$ cat src/rtl/window_addr_seq_if.sv
// Address stream between window_addr_seq and the memory read port.
// The master drives valid, address and sideband flags; the slave drives ready.
interface window_addr_seq_if #(
  parameter int unsigned ADDR_W = 32,
  parameter int unsigned IDX_W  = 5
);
  logic              addr_valid;
  logic              addr_ready;
  logic [ADDR_W-1:0] addr;
  logic [IDX_W-1:0]  addr_idx;
  logic              addr_last;
  logic              addr_oob;

  modport master (
    output addr_valid, addr, addr_idx, addr_last, addr_oob,
    input  addr_ready
  );

  modport slave (
    input  addr_valid, addr, addr_idx, addr_last, addr_oob,
    output addr_ready
  );
endinterface

$ cat src/rtl/window_addr_seq.sv
// Streams the byte addresses of a WIN_ROWS x WIN_COLS window, column block by column block.
// Optional out-of-frame flag built only when WIN_ADDR_BOUNDS_CHECK_EN is defined.
module window_addr_seq #(
  parameter int unsigned ADDR_W     = 32,
  parameter int unsigned BASE_ADDR  = 16,
  parameter int unsigned FRAME_COLS = 64,
  parameter int unsigned FRAME_ROWS = 64,
  parameter int unsigned WIN_ROWS   = 4,
  parameter int unsigned WIN_COLS   = 8,
  parameter int unsigned BLK_COLS   = 4,
  parameter int unsigned COL_OFFSET = 4,
  parameter int unsigned WORD_BYTES = 4
) (
  input  logic              clk,
  input  logic              rst_n,
  input  logic              start,
  input  logic [ADDR_W-1:0] win_offset,
  output logic              busy,
  output logic              done,
  window_addr_seq_if.master addr_if
);

  localparam int unsigned N     = WIN_ROWS * WIN_COLS;
  localparam int unsigned IDX_W = (N > 1) ? $clog2(N) : 1;
  localparam int unsigned CW    = (BLK_COLS > 1) ? $clog2(BLK_COLS) : 1;
  localparam int unsigned RW    = (WIN_ROWS > 1) ? $clog2(WIN_ROWS) : 1;

  localparam logic [CW-1:0]     CMax       = CW'(BLK_COLS - 1);
  localparam logic [RW-1:0]     RMax       = RW'(WIN_ROWS - 1);
  localparam logic [IDX_W-1:0]  IdxLast    = IDX_W'(N - 1);
  localparam logic [ADDR_W-1:0] WordBytes  = ADDR_W'(WORD_BYTES);
  localparam logic [ADDR_W-1:0] StartConst = ADDR_W'(BASE_ADDR + WORD_BYTES * COL_OFFSET);
  localparam logic [ADDR_W-1:0] RowStep    = ADDR_W'(WORD_BYTES * FRAME_COLS);
  localparam logic [ADDR_W-1:0] BlkStep    = ADDR_W'(WORD_BYTES * BLK_COLS);

  localparam logic [1:0] StIdle = 2'd0;
  localparam logic [1:0] StRun  = 2'd1;
  localparam logic [1:0] StDone = 2'd2;

  if ((WIN_COLS % BLK_COLS) != 0 || FRAME_ROWS == 0) begin : g_bad_cfg
    $error("window_addr_seq: WIN_COLS must be a multiple of BLK_COLS and FRAME_ROWS nonzero");
  end

  logic [1:0]        state_q, state_d;
  logic [CW-1:0]     c_q, c_d;
  logic [RW-1:0]     r_q, r_d;
  logic [IDX_W-1:0]  idx_q, idx_d;
  logic [ADDR_W-1:0] addr_q, addr_d;
  // Address of column 0 in the current row and of row 0 in the current block.
  logic [ADDR_W-1:0] row_base_q, row_base_d;
  logic [ADDR_W-1:0] blk_base_q, blk_base_d;
  logic [ADDR_W-1:0] start_addr;
  logic              run, last, hs;

  assign run        = (state_q == StRun);
  assign last       = run && (idx_q == IdxLast);
  assign hs         = run && addr_if.addr_ready;
  assign start_addr = StartConst + win_offset * WordBytes;

  always_comb begin
    state_d    = state_q;
    c_d        = c_q;
    r_d        = r_q;
    idx_d      = idx_q;
    addr_d     = addr_q;
    row_base_d = row_base_q;
    blk_base_d = blk_base_q;
    case (state_q)
      StIdle: begin
        if (start) begin
          state_d    = StRun;
          c_d        = '0;
          r_d        = '0;
          idx_d      = '0;
          addr_d     = start_addr;
          row_base_d = start_addr;
          blk_base_d = start_addr;
        end
      end
      StRun: begin
        if (hs) begin
          if (last) begin
            state_d = StDone;
          end else begin
            idx_d = idx_q + IDX_W'(1);
            if (c_q != CMax) begin
              c_d    = c_q + CW'(1);
              addr_d = addr_q + WordBytes;
            end else if (r_q != RMax) begin
              c_d        = '0;
              r_d        = r_q + RW'(1);
              row_base_d = row_base_q + RowStep;
              addr_d     = row_base_d;
            end else begin
              c_d        = '0;
              r_d        = '0;
              blk_base_d = blk_base_q + BlkStep;
              row_base_d = blk_base_d;
              addr_d     = blk_base_d;
            end
          end
        end
      end
      StDone:  state_d = StIdle;
      default: state_d = StIdle;
    endcase
  end

  always_ff @(posedge clk or negedge rst_n) begin
    if (!rst_n) begin
      state_q    <= StIdle;
      c_q        <= '0;
      r_q        <= '0;
      idx_q      <= '0;
      addr_q     <= '0;
      row_base_q <= '0;
      blk_base_q <= '0;
    end else begin
      state_q    <= state_d;
      c_q        <= c_d;
      r_q        <= r_d;
      idx_q      <= idx_d;
      addr_q     <= addr_d;
      row_base_q <= row_base_d;
      blk_base_q <= blk_base_d;
    end
  end

`ifdef WIN_ADDR_BOUNDS_CHECK_EN
  localparam logic [ADDR_W-1:0] BaseAddr = ADDR_W'(BASE_ADDR);
  localparam logic [ADDR_W-1:0] FrameEnd =
      ADDR_W'(BASE_ADDR + WORD_BYTES * FRAME_ROWS * FRAME_COLS);
  logic oob_q, oob_d;

  // Judged on the next address so the flag lines up with the registered addr.
  assign oob_d = (addr_d >= FrameEnd) || (addr_d < BaseAddr);

  always_ff @(posedge clk or negedge rst_n) begin
    if (!rst_n) oob_q <= 1'b0;
    else        oob_q <= oob_d;
  end
  assign addr_if.addr_oob = oob_q;
`else
  assign addr_if.addr_oob = 1'b0;
`endif

  assign busy               = (state_q == StRun) || (state_q == StDone);
  assign done               = (state_q == StDone);
  assign addr_if.addr_valid = run;
  assign addr_if.addr       = addr_q;
  assign addr_if.addr_idx   = idx_q;
  assign addr_if.addr_last  = last;

endmodule

$ cat src/flat_wrapper.sv
// flat-port wrapper written by rule: the top's interface ports become plain ports
module window_addr_seq_flat 
#(
  parameter int unsigned ADDR_W     = 32,
  parameter int unsigned BASE_ADDR  = 16,
  parameter int unsigned FRAME_COLS = 64,
  parameter int unsigned FRAME_ROWS = 64,
  parameter int unsigned WIN_ROWS   = 4,
  parameter int unsigned WIN_COLS   = 8,
  parameter int unsigned BLK_COLS   = 4,
  parameter int unsigned COL_OFFSET = 4,
  parameter int unsigned WORD_BYTES = 4
)
  (clk, rst_n, start, win_offset, busy, done, addr_if_addr_valid, addr_if_addr, addr_if_addr_idx, addr_if_addr_last, addr_if_addr_oob, addr_if_addr_ready);
  window_addr_seq_if #(.ADDR_W(ADDR_W), .IDX_W(5)) addr_if_i ();
  input  logic clk;
  input  logic rst_n;
  input  logic start;
  input  logic [ADDR_W-1:0] win_offset;
  output logic busy;
  output logic done;
  output wire logic [$bits(addr_if_i.addr_valid)-1:0] addr_if_addr_valid;
  output wire logic [$bits(addr_if_i.addr)-1:0] addr_if_addr;
  output wire logic [$bits(addr_if_i.addr_idx)-1:0] addr_if_addr_idx;
  output wire logic [$bits(addr_if_i.addr_last)-1:0] addr_if_addr_last;
  output wire logic [$bits(addr_if_i.addr_oob)-1:0] addr_if_addr_oob;
  input wire logic [$bits(addr_if_i.addr_ready)-1:0] addr_if_addr_ready;
  assign addr_if_addr_valid = addr_if_i.addr_valid;
  assign addr_if_addr = addr_if_i.addr;
  assign addr_if_addr_idx = addr_if_i.addr_idx;
  assign addr_if_addr_last = addr_if_i.addr_last;
  assign addr_if_addr_oob = addr_if_i.addr_oob;
  assign addr_if_i.addr_ready = addr_if_addr_ready;
  window_addr_seq #(.ADDR_W(ADDR_W), .BASE_ADDR(BASE_ADDR), .FRAME_COLS(FRAME_COLS), .FRAME_ROWS(FRAME_ROWS), .WIN_ROWS(WIN_ROWS), .WIN_COLS(WIN_COLS), .BLK_COLS(BLK_COLS), .COL_OFFSET(COL_OFFSET), .WORD_BYTES(WORD_BYTES)) u_core (.clk(clk), .rst_n(rst_n), .start(start), .win_offset(win_offset), .busy(busy), .done(done), .addr_if(addr_if_i));
endmodule
$ cat config.mk
export PLATFORM = asap7
export DESIGN_NAME = window_addr_seq_flat
export DESIGN_NICKNAME = d
export VERILOG_FILES = /design/src/rtl/window_addr_seq_if.sv /design/src/rtl/window_addr_seq.sv /design/src/flat_wrapper.sv
export SDC_FILE = /design/constraint.sdc
export NUM_CORES = 1
export LEC_CHECK = 0
export CAP_MARGIN = 20
export CORE_MARGIN = 1
export CORE_UTILIZATION = 50
export CORNER = WC
export CTS_BUF_LIST = BUFx8_ASAP7_75t_R
export CTS_CLUSTER_SIZE = 30
export DETAILED_ROUTE_END_ITERATION = 8
export DONT_BUFFER_PORTS = 1
export GPL_TIMING_DRIVEN = 0
export PLACE_DENSITY = 0.75
export SLEW_MARGIN = 0
export SYNTH_ARGS = -nofsm -noshare
export SYNTH_HDL_FRONTEND = slang
export SYNTH_SLANG_ARGS = --single-unit
$ cat constraint.sdc
# times in ps, capacitances in fF
create_clock -name clk -period 598 [get_ports clk]
set_input_delay 89.7 -clock clk [delete_from_list [all_inputs] [get_ports clk]]
set_output_delay 89.7 -clock clk [all_outputs]
set_load 0.5 [all_outputs]
==> results.md, run 1 <==
- The flow ran to the end, and the final reports show no timing, DRC or antenna violations.
- Internal power comes to between 600 and 700 uW.
- The leading register cell type out of synthesis is DFFASRHQNx1.
- After synthesis, the cell types taking the most area are DFFASRHQNx1, OA21x2, AO21x1.
- The placed wire-length estimate after detailed placement is ~2800 um.
- The first global-routing pass estimated about 5300 um of wire.
- The final hold slack is 4.295 ps.
- Of the post-synthesis cell area, the dominant cell type holds 0.3205.
- At the worst endpoint, the required time is 674 ps.
- The final critical-path share of the clock period is 0.9951.
- The M2 routed wirelength after detailed routing is 1152 um.
- The total M3 wirelength after detailed routing is 1770 um.
- Traced cell by cell, the critical path runs through OR5x2, OR5x1, BUFx6f, OR3x1, OR4x1, AO32x1, OA31x2.
- Across the VDD grid, the largest voltage drop is ~3.7 mV.
- For this block, the initial DRC count from the detailed router was approximately 300.
- In this run the count of I/O pins placed on the die edge is 78.
- Setup violations remaining at the end of the flow were counted as 0.
- The placed cell area is 132.1 sq um.
- The total of flip-flops plus latches after synthesis is 105.
- The post-detailed-route wirelength per cell is approximately 3.1 um.
- The via count is ~11000.
- The power consumption is 1.213 mW.
- The switching portion of total power is 0.4541.
- Summed over all nets, wire length on M4 after detailed routing comes to around 630 um.
- The initial standard-cell utilization of the core is 0.5047.
- The layout cell share with drive strength beyond 1 is 0.2935.
- The slowest cell on the critical path is DFFASRHQNx1.
- At the pin with the least slew margin, the transition time is around 120 ps.
- After detailed routing, the number of vias per cell comes to 9.029.
- The unique cell type count in the Yosys netlist is 46.
- In this run the core area contains 58 standard-cell rows.
- Across the routed clock network, the largest skew measured is between 8 and 9 ps.
- The first TritonRoute pass finished after 4 iterations.
- Setup total negative slack on the finished layout was measured at 0 ps.
- After clock tree synthesis, the clock-pin slew on the worst setup and hold paths is between 30 and 40 ps.
- The time the final worst path needs with I/O delays and setup is between 500 and 600 ps.
- The floorplan die height is 17.76 um.
- Of the total power, the clock network draws 0.092.
- The global routing usage summed across all routing layers is 0.1358.
- The pin count of the biggest net entering global routing is about 110.
- The leakage dissipation is about 1300 nW.
- The area of the die is between 300 and 400 sq um.
- Setup repair after global routing left no endpoint under its margin.
- The post-route DRC violation count is 0.
- The final layout contains roughly 1100 nets.
- The number of antenna diodes in the final layout is 0.
- The number of hold-slack violations in the final timing report is 0.
- The path category of the worst min-delay check is in -> async.
- Routability-driven placement finished with a final weighted congestion of 0.6098.
- The library cells used most frequently in the layout, excluding fill and tap cells, are DFFASRHQNx1, TIEHIx1, INVx1.
- The number of synthesis warnings is 1.
- The count of pins over their slew limit is 0.
- The share of total power dissipated in combinational logic is 0.611.
- The cell type contributing the most total cell area after synthesis is DFFASRHQNx1.
- The max-capacitance violation count is 0.
- For flop-to-flop paths, the worst setup slack is around 2.9 ps.
- The tree built by TritonCTS fans out to ~110 sinks.
- From left edge to right edge, the die measures between 15 and 20 um.
- The via count of the first global-routing pass is ~9000.
- CTS placed an instance of BUFx8 at the clock tree root.
- The maximum number of buffers from clock root to sink is 2.
- Grouping stages by cell kind, the critical path spends the most delay in simple AND/OR/NAND/NOR gates.
- The portion of total power attributed to sequential cells is 0.297.
- In this run the tool buffered the top-level ports with 0 buffer cells.
- For this block, the routed nets add up to roughly 3700 um of wire.
- The cell area power density is 8902 nW/um^2.
- The arrival time of the worst setup path is around 670 ps.
- In the synthesized netlist, the number of instances is around 930.
- The H-tree was split into 3 levels.
- The detail route stage leaves a number of antenna-violating nets equal to 0.
- The buffers plus inverters on the worst setup path is 1.
- The largest single stage delay on the critical path is between 100 and 150 ps.
- The switching component of the power is between 500 and 600 uW.
- The nature of the critical path endpoint is a register.
- The placeable core area is about 250 sq um.
- The fill cell total of the finished layout is about 1300.
- Timing would allow up to roughly 1.7 GHz.
- The clock insertion delay at the later pin of the skew report is roughly 86 ps.
- The capturing point of the worst reg2reg path is u_core.addr_if.addr[29].
- TritonCTS built the clock tree.
- Summing every instance area after synthesis gives 124.2 sq um.
- Relative to the synthesized area, the layout overhead comes to 9.708%.
- The critical path class is reg -> reg.
- The post-route standard cell area excluding fillers is roughly 140 sq um.
- The fraction of synthesis flops using an asynchronous set or reset pin is 1.000.
- In this run the tightest slew margin relative to its limit is 0.6306.
- The maximum fanout along the worst path is 10.
- The sort of element at the start of the critical path is a register.
- The TritonCTS buffer count is 9.
- For this run, the register share of the synthesized area comes to 0.3205.
- The global route total overflow is 0.
- In this run the critical register-to-register path is launched from u_core.addr_if.addr[2].
- Each instance of the synthesized netlist takes up on average about 0.13 sq um.
- For the worst flop-to-flop path, the logic depth is 7.
==> flip-flops by register name (all words and copies together), names as in the netlist <==
register / cells
u_core.addr_if.addr: 32
u_core.addr_if.addr_idx: 5
u_core.blk_base_q: 30
u_core.c_q: 2
u_core.r_q: 2
u_core.row_base_q: 32
u_core.state_q: 2
==> metal layers <==
| layer | part of all wire | GRT usage |
|---|---|---|
| M2 | 0.31 | 0.3109 |
| M5 | 0.036 | 0.03208 |
| M7 | 0 | 0 |
| M3 | 0.48 | 0.2738 |
| M6 | 0.0014 | 0 |
| M4 | 0.17 | 0.04893 |
==> cell type report <==
cell class / count / area [sq um] / area share
Tie cell: 106 / 4.636 / 0.03403
Buffer: 74 / 6.299 / 0.04622
Inverter: 76 / 3.353 / 0.02461
Multi-Input combinational cell: 677 / 74.93 / 0.5499
Clock buffer: 9 / 1.575 / 0.01156
Sequential cell: 105 / 39.80 / 0.2921
Tap cell: 116 / 3.383 / 0.02482
Clock inverter: 7 / 1.152 / 0.008453
Timing Repair Buffer: 9 / 1.137 / 0.008346
==> stage by stage <==
stage | worst slack, ps | util | std cells
2_1_floorplan | 41.07 | - | 1038
3_3_place_gp | 1.106 | 0.5370 | 1154
3_5_place_dp | -1.766 | 0.5370 | 1154
4_1_cts | 9.188 | 0.5504 | 1174
5_1_grt | 0.3053 | 0.5537 | 1179
6_report | 2.910 | 0.5537 | 1179
==> worst max-delay path by stage <==
stage	startpoint	end	slack, ps	cells past startpoint
floorplan	u_core.row_base_q[8]	u_core.row_base_q[27]	41	9
global placement	u_core.state_q[1]	u_core.row_base_q[11]	1	8
detailed placement	u_core.state_q[1]	u_core.row_base_q[11]	-2	8
CTS	u_core.row_base_q[8]	u_core.row_base_q[27]	9	9
global route	u_core.row_base_q[9]	u_core.row_base_q[27]	0.3	9
finish	u_core.addr_if.addr[2]	u_core.addr_if.addr[29]	3	7
==> Yosys cell counts (5+ instances only) <==
cell and count:
DFFASRHQNx1 105, INVx1 76, AO21x1 67, OA21x2 63, BUFx2 60, OR3x1 50, OAI21x1 47, NAND2x1 43
AND3x1 39, OR4x1 37, AND2x2 35, AOI21x1 34, NOR2x1 29, XNOR2x2 23, OR2x2 22, AND4x1 20
OA211x2 19, XOR2x2 19, OR5x1 14, AO221x1 13, AO32x1 13, AOI22x1 13, OAI22x1 12, NOR3x1 9
AND5x1 7, AO22x1 7, OA22x2 7, BUFx3 5, OA31x2 5
==> logic make-up (layout without fill, tap and decap cells) <==
family / Yosys count / after routing / share of synthesized area
simple gates: 315 / 315 / 0.2430
compound gates: 318 / 318 / 0.3027
buf+inv: 150 / 175 / 0.07607
flops: 105 / 105 / 0.3205
other cells: 2 / 106 / 0.0007043
xor+xnor: 44 / 44 / 0.05705
==> power by group through the flow <==
stage	combinational (mW)	sequential, mW	clock [mW]
finish	0.741	0.361	0.111
floorplan	0.601	0.349	0
CTS	0.721	0.361	0.111
global placement	0.709	0.363	0
global route	0.761	0.366	0.115
detailed placement	0.714	0.365	0
==> repair_timing <==
item,in CTS,in global routing
endpoints found under the setup margin,9,11
gates cloned,0,0
hold buffers,2,0
endpoints found under the hold margin,106,0
setup buffers,2,4
(Power assumes the default switching activity.)
==> inputs of run 2 (changes only) <==
ABC_AREA = 1   (was default)
CORE_MARGIN = default   (was 1)
==> results.md, run 2 <==
- The TritonCTS buffer count is 9.
- Once layout is complete, the utilization of the core stands at 0.5419.
- The final critical-path share of the clock period is 0.9582.
- The via count of the first global-routing pass is approximately 9400.
- In the synthesized netlist the async set-or-reset flop fraction comes to 1.000.
- The clock insertion delay at the later pin of the skew report is ~84 ps.
- For the final database, setup skew stands at 7.195 ps.
- The routed wire length is 3617 um.
- The library cells used most frequently in the layout, excluding fill and tap cells, are NOR2x1, NAND2x1, INVx1.
- The final setup TNS is 0 ps.
- The final estimated routing congestion in global placement is ~0.63.
- The nature of the critical path endpoint is a register.
- The register-to-register path setup slack is ~25 ps.
- The fill cell total of the finished layout is approximately 1600.
- The initial standard-cell utilization of the core is 0.5033.
- The worst pin sits at a relative slew slack of 0.1132.
- The maximum fanout along the worst path is 10.
- The number of clock sinks is approximately 110.
- The peak clock frequency supported by timing is between 1.5 and 2 GHz.
- The H-tree generated during clock tree synthesis spans 3 levels.
- During placement, the flow inserted port buffers numbering 0.
- The total of endpoints with negative setup slack in the final report is 0.
- The die is between 15 and 20 um wide.
- In the detailed route, the total length drawn on M3 is around 1800 um.
- For the worst setup path, the data required time is approximately 650 ps.
- For this design the top-level I/O count stands at 78.
- The maximum number of buffers from clock root to sink is 2.
- The cell type contributing the most total cell area after synthesis is DFFASRHQNx1.
- Clock-pin slew was measured on the worst setup and hold paths at between 30 and 40 ps.
- The area of the die is 354.3 sq um.
- The placed wire-length estimate after detailed placement is between 2000 and 3000 um.
- Summing all placed instances gives a cell area of roughly 150 sq um.
- Relative to the synthesized area, the layout overhead comes to 7.656%.
- Entering global routing, the biggest net connects 106 pins.
- The diode insertion count for antenna repair is 0.
- In the detailed route, the total length drawn on M4 is around 500 um.
- The number of hold-slack violations in the final timing report is 0.
- The power consumption is between 1 and 1.5 mW.
- STA classifies the critical path startpoint as a register.
- The worst hold path belongs to the class in -> reg.
- The cell at the root of the clock tree is BUFx8.
- The post-route DRC violation count is 0.
- Setup slack on the critical path of the routed design comes to ~25 ps.
- The first global-routing pass estimated 5348 um of wire.
- In this run the remaining antenna-violating nets after routing total 0.
- The synthesized netlist contains 34 unique library cells.
- The max-capacitance violation count is 0.
- Of the synthesized area, sequential elements account for 0.2813.
- Setup repair after global routing left no endpoint under its margin.
- Counting every instance in the synthesized netlist gives between 1000 and 1500.
- The flow ran to the end, and the final reports show no timing, DRC or antenna violations.
- Among all flip-flop cells after synthesis, the most frequent one is DFFASRHQNx1.
- For this block, wires on M2 add up to around 1300 um.
- The cell area after synthesis is 141.5 sq um.
- For this run, the post-layout net count is between 1000 and 1500.
- The number of synthesis warnings is 1.
- In this run, synthesis produced a sequential element count of between 100 and 150.
- The final hold slack is a little over 10 ps.
- TritonCTS built the clock tree.
- The number of setup buffers added after CTS is 0.
- Using the TritonRoute via totals, the vias-per-cell ratio works out to ~7.6.
- The number of placed instances, taps included, is ~1400.
- The post-route standard cell area excluding fillers is between 150 and 200 sq um.
- By instance count, the leading cell after synthesis is NOR2x1.
- For this design the static power due to leakage is between 1000 and 1500 nW.
- Of the cells placed in the final design, the portion with a size suffix greater than 1 is 0.1286.
- Power spread over the standard cell area amounts to between 8000 and 9000 nW/um^2.
- The transition time at the pin with the least slew margin is 283.8 ps.
- The count of pins over their slew limit is 0.
- The number of core rows is a little over 60.
- Ranked by instance count, the synthesized netlist is headed by NOR2x1, NAND2x1, INVx1.
- The core region is ~280 sq um.
- The share of the synthesized area in the top cell type is 0.2813.
- Before antenna repair, the detailed router went through 5 iterations.
- By area the synthesized netlist is led by DFFASRHQNx1, NOR2x1, NAND2x1.
- Once layout is complete, the cells apart from fillers number 1430.
- The global route total overflow is 0.
- The post-detailed-route wirelength per cell is ~2.5 um.
- By startpoint and endpoint, the worst setup path is classified as reg -> reg.
- The floorplan die height is 18.82 um.
- The final route contains ~11000 vias.
- The worst setup slack before clock tree synthesis is 29.15 ps.
- The average instance in the mapped netlist occupies between 0.1 and 0.15 sq um.
- At the worst endpoint, the arrival time is 623 ps.
- In the global route stage, overall resource usage came out at 0.1220.
- The maximum VDD drop is roughly 3.4 mV.
- The number of design-rule violations left by the first detailed-router iteration is between 150 and 200.
- The most common cell after layout, fill and taps aside is NOR2x1.
- The time the final worst path needs with I/O delays and setup is around 570 ps.
==> run 2: timing repair <==
action	in CTS	in global routing
hold endpoints to repair	105	0
pin swaps	0	0
hold buffers	1	0
endpoints found under the setup margin	2	4
==> run 2: worst paths after layout <==
kind | start | end | cells after the start
worst max-delay path | u_core.state_q[1] | u_core.row_base_q[19] | 10
worst min register to register | u_core.addr_if.addr[0] | u_core.addr_if.addr[0] | 1
max in group asynchronous | rst_n | u_core.addr_if.addr[8] | 1
worst max register to register | u_core.state_q[1] | u_core.row_base_q[19] | 10
min in group asynchronous | rst_n | u_core.blk_base_q[25] | 1
worst min-delay path | win_offset[1] | u_core.blk_base_q[3] | 1
==> run 2: area by class of cell <==
type,instances,area (sq um),share of cell area
plain buffers,39,3.441,0.02259
clock buffers,9,1.575,0.01034
clock inverters,6,0.9477,0.006221
inverters,125,5.555,0.03647
multi-input cells,915,92.58,0.6078
flip-flops and latches,105,39.80,0.2613
well taps,124,3.616,0.02374
tie cells,106,4.636,0.03044
repair buffers,1,0.1750,0.001149
==> run 2: worst max-delay path, cell delays in order (launching register included) <==
cell	delay [ps]
DFFASRHQNx1	125
INVx2	33
NOR2x2	37
INVx2	61
NOR2x1	40
BUFx3	61
NOR2x2	33
BUFx3	55
BUFx6f	48
OAI21x1	24
OAI21x1	14
==> run 2: where the power goes <==
| group | total, mW | internal [mW] | switching, mW | leakage (nW) |
|---|---|---|---|---|
| registers | 0.380 | 0.275 | 0.106 | 249 |
| clock network | 0.106 | 0.0445 | 0.0612 | 37.8 |
| logic | 0.861 | 0.329 | 0.531 | 1010 |
| total | 1.35 | 0.648 | 0.697 | 1300 |
==> run 2: layer usage <==
layer	track usage	part of all wire	vias up
M3	0.2523	0.49	849
M6	0	0	0
M1	-	-	3941
M2	0.2823	0.35	5985
M4	0.03793	0.14	76
M5	0.02063	0.022	0
M7	0	0	-
==> run 2: logic make-up after synthesis <==
group | count (synthesis) | share of synthesized area
flip-flops | 105 | 0.2813
other | 2 | 0.0006182
AND/OR/NAND/NOR | 584 | 0.3812
XOR/XNOR | 20 | 0.02267
buffers and inverters | 165 | 0.06378
AO/OA/AOI/OAI | 311 | 0.2504
==> inputs of run 3 (changes only) <==
CORE_MARGIN = 3   (was default)
CTS_BUF_LIST = BUFx4_ASAP7_75t_R BUFx8_ASAP7_75t_R   (was BUFx8_ASAP7_75t_R)
RECOVER_POWER = 100   (was default)
==> results.md, run 3 (synthesis results as in run 2) <==
- The footprint of the multi-input gates is roughly 93 sq um.
- The count of pins over their slew limit was approximately 110.
- The floorplan die height is 22.82 um.
- For this run, the total global-route usage over all layers was measured as 0.08573.
- The sort of element at the start of the critical path is a register.
- Setup repair after global routing left no endpoint under its margin.
- The total of endpoints with negative setup slack in the final report is 0.
- Dividing total power by cell area gives a power density of about 8800 nW/um^2.
- Data on the critical path arrives at its endpoint at 649 ps.
- The number of design-rule violations left by the first detailed-router iteration is around 170.
- The post-detailed-route wirelength per cell is between 2 and 3 um.
- The via count is 10850.
- In the routed design, unresolved DRC markers number 0.
- The final net count is 1341.
- On the worst path, the slowest cell contributes a delay of approximately 120 ps.
- The worst setup path is captured at a register.
- The leakage dissipation is roughly 1300 nW.
- The worst-case IR drop observed on VDD is 2.943 mV.
- The placed wire-length estimate after detailed placement is 3091 um.
- The M2 routed wirelength after detailed routing is about 1300 um.
- Derived from the worst setup path, the maximum achievable clock frequency is between 1.5 and 2 GHz.
- The final layout contains routed wiring with a total length of 3806 um.
- The critical path goes through INVx2, NOR2x2, NAND2x1, NAND3x1, AOI21x1, BUFx3, NAND2x2, BUFx2, BUFx6f, NOR2x1, AOI21x1.
- The repair_antennas step left the layout with diodes totalling 0.
- Clock-pin slew was measured on the worst setup and hold paths at 53 ps.
- Leaving out fill and tap cells, the most frequent cells in the layout are NOR2x1, NAND2x1, INVx1.
- The launch point of the worst path is u_core.state_q[1].
- The clock tree from TritonCTS is built.
- The final hold slack is about 10 ps.
- The required time reported for the critical path endpoint is about 670 ps.
- The max-capacitance violation count is 1.
- The wire length of the first global-routing pass is between 5000 and 6000 um.
- The post-route standard cell area excluding fillers is 151.8 sq um.
- Fill cells in the final layout number roughly 1600.
- The placed cell area is about 150 sq um.
- The number of core rows is slightly above 60.
- At the pin with the least slew margin, the transition time is just under 900 ps.
- The number of hold-slack violations in the final timing report came to 0.
- The register-to-register path setup slack is around 23 ps.
- The maximum level of the CTS H-tree is 3.
- The run finished, with violations left.
- The cell at the root of the clock tree is BUFx4.
- The remaining max-slew budget at the tightest pin is -1.789.
- The die is 22.82 um wide.
- The via count of the first global-routing pass came to ~9600.
- In this run the standard cell core region covers 276.6 sq um.
- After detailed routing, the M3 layer carries around 1800 um of wire.
- The TritonCTS buffer count is 9.
- The area of the die is around 520 sq um.
- On the critical path, the stage with the largest delay is an instance of DFFASRHQNx1.
- The most common cell after layout, fill and taps aside is NOR2x1.
- The clock insertion delay at the later pin of the skew report is roughly 110 ps.
- The antenna violation net count after detailed routing is 0.
- The initial standard-cell utilization of the core is 0.5116.
- The layout overhead on the synthesized area is 7.305%.
- The maximum fanout along the worst path is 10.
- Counting cells, the worst reg-to-reg path comes to 11.
- After global routing the overflow that remains totals 0.
- After layout, the design draws a total of between 1 and 1.5 mW.
- In the final layout, the share of cells above drive strength 1 is 0.1305.
- The footprint of the flip-flops and latches is 39.80 sq um.
- The capturing element of the worst setup path is u_core.row_base_q[30].
- The utilization of the core after routing is 0.5489.
- After clock tree synthesis, the setup repair step added 0 buffers.
- The top-level port count is slightly below 80.
- In the finished design, the share of the clock period the worst path needs comes to 0.9617.
- By startpoint and endpoint, the worst setup path is classified as reg -> reg.
- The startpoint identified for the worst register-to-register timing path is u_core.state_q[1].
- The number of buffers inserted by port buffering is 0.
- The time the final worst path needs with I/O delays and setup is roughly 580 ps.
- The final setup TNS is 0 ps.
- The M4 wire length is between 500 and 600 um.
- On the final layout, the worst clock skew is between 10 and 15 ps.
- The tightest min-delay check is of the in -> reg type.
- The number of clock sinks is around 110.
- The checks that failed: max-capacitance violations, max-slew violations.
- The pin count of the biggest net entering global routing is 106.
- The final estimated routing congestion in global placement is 0.6155.
- The first detailed-routing pass ran for 4 iterations.
- After detailed routing, the number of vias per cell comes to roughly 7.6.
- The clock passes through at most 2 buffers.
- The capturing point of the worst reg2reg path is u_core.row_base_q[30].
- The cell seen most often among critical-path stages is AOI21x1.
==> run 3: changes by cell type in the layout (fill, tap and decap cells not counted), moves of 2 or more <==
cell    before  now
BUFx3       10    5
INVx5        0    2
BUFx2       22   30
BUFx4        0    9
BUFx8       10    0
BUFx4f       2    4
==> run 3: area by class of cell <==
cell class                 instances  share of cell area
buffer                            39             0.02228
clock buffer                       9            0.006050
clock inverter                     7            0.007778
inverter                         125             0.03649
multi-input combinational        915              0.6094
sequential                       105              0.2621
tap                              122             0.02343
tie                              106             0.03054
timing repair buffer               4            0.001920
==> run 3: how the worst min path moves through the flow <==
stage | start | to | slack (ps) | cells past startpoint
floorplan | rst_n | u_core.addr_if.addr[0] | 61 | 0
global placement | rst_n | u_core.blk_base_q[27] | 67 | 0
detailed placement | rst_n | u_core.blk_base_q[28] | 67 | 0
CTS | win_offset[1] | u_core.blk_base_q[3] | 4 | 2
global route | win_offset[19] | u_core.addr_if.addr[21] | 6 | 4
finish | win_offset[19] | u_core.addr_if.addr[21] | 10 | 4
==> run 3: worst max-delay path: cells and delay by family (launching register included) <==
kind            cells  cell delay, ps
flops               1             124
compound gates      2              48
simple gates        5             173
buf+inv             4             192
==> run 3: per-stage QoR <==
stage                     setup WS (ps)  instances
final                             22.92       1432
after global routing              4.480       1432
after global placement            39.35       1413
after detailed placement          28.83       1413
after CTS                         2.345       1430
after floorplan                   104.0       1291
==> run 3: layer usage <==
metal | global-route usage | share of wire
M4 | 0.03933 | 0.15
M2 | 0.1877 | 0.34
M7 | 0 | 0
M5 | 0.01611 | 0.027
M6 | 0 | 0
M3 | 0.1728 | 0.48
==> run 3: report_power, final <==
group	internal (mW)	switching (mW)	leakage (nW)
logic	0.327	0.534	1010
registers	0.274	0.105	249
clock network	0.0283	0.0653	27.7
==> run 3: what timing repair did <==
action                                  in CTS  in global routing
endpoints found under the setup margin       2                  6
endpoints found under the hold margin      106                  2
hold buffers                                 2                  2
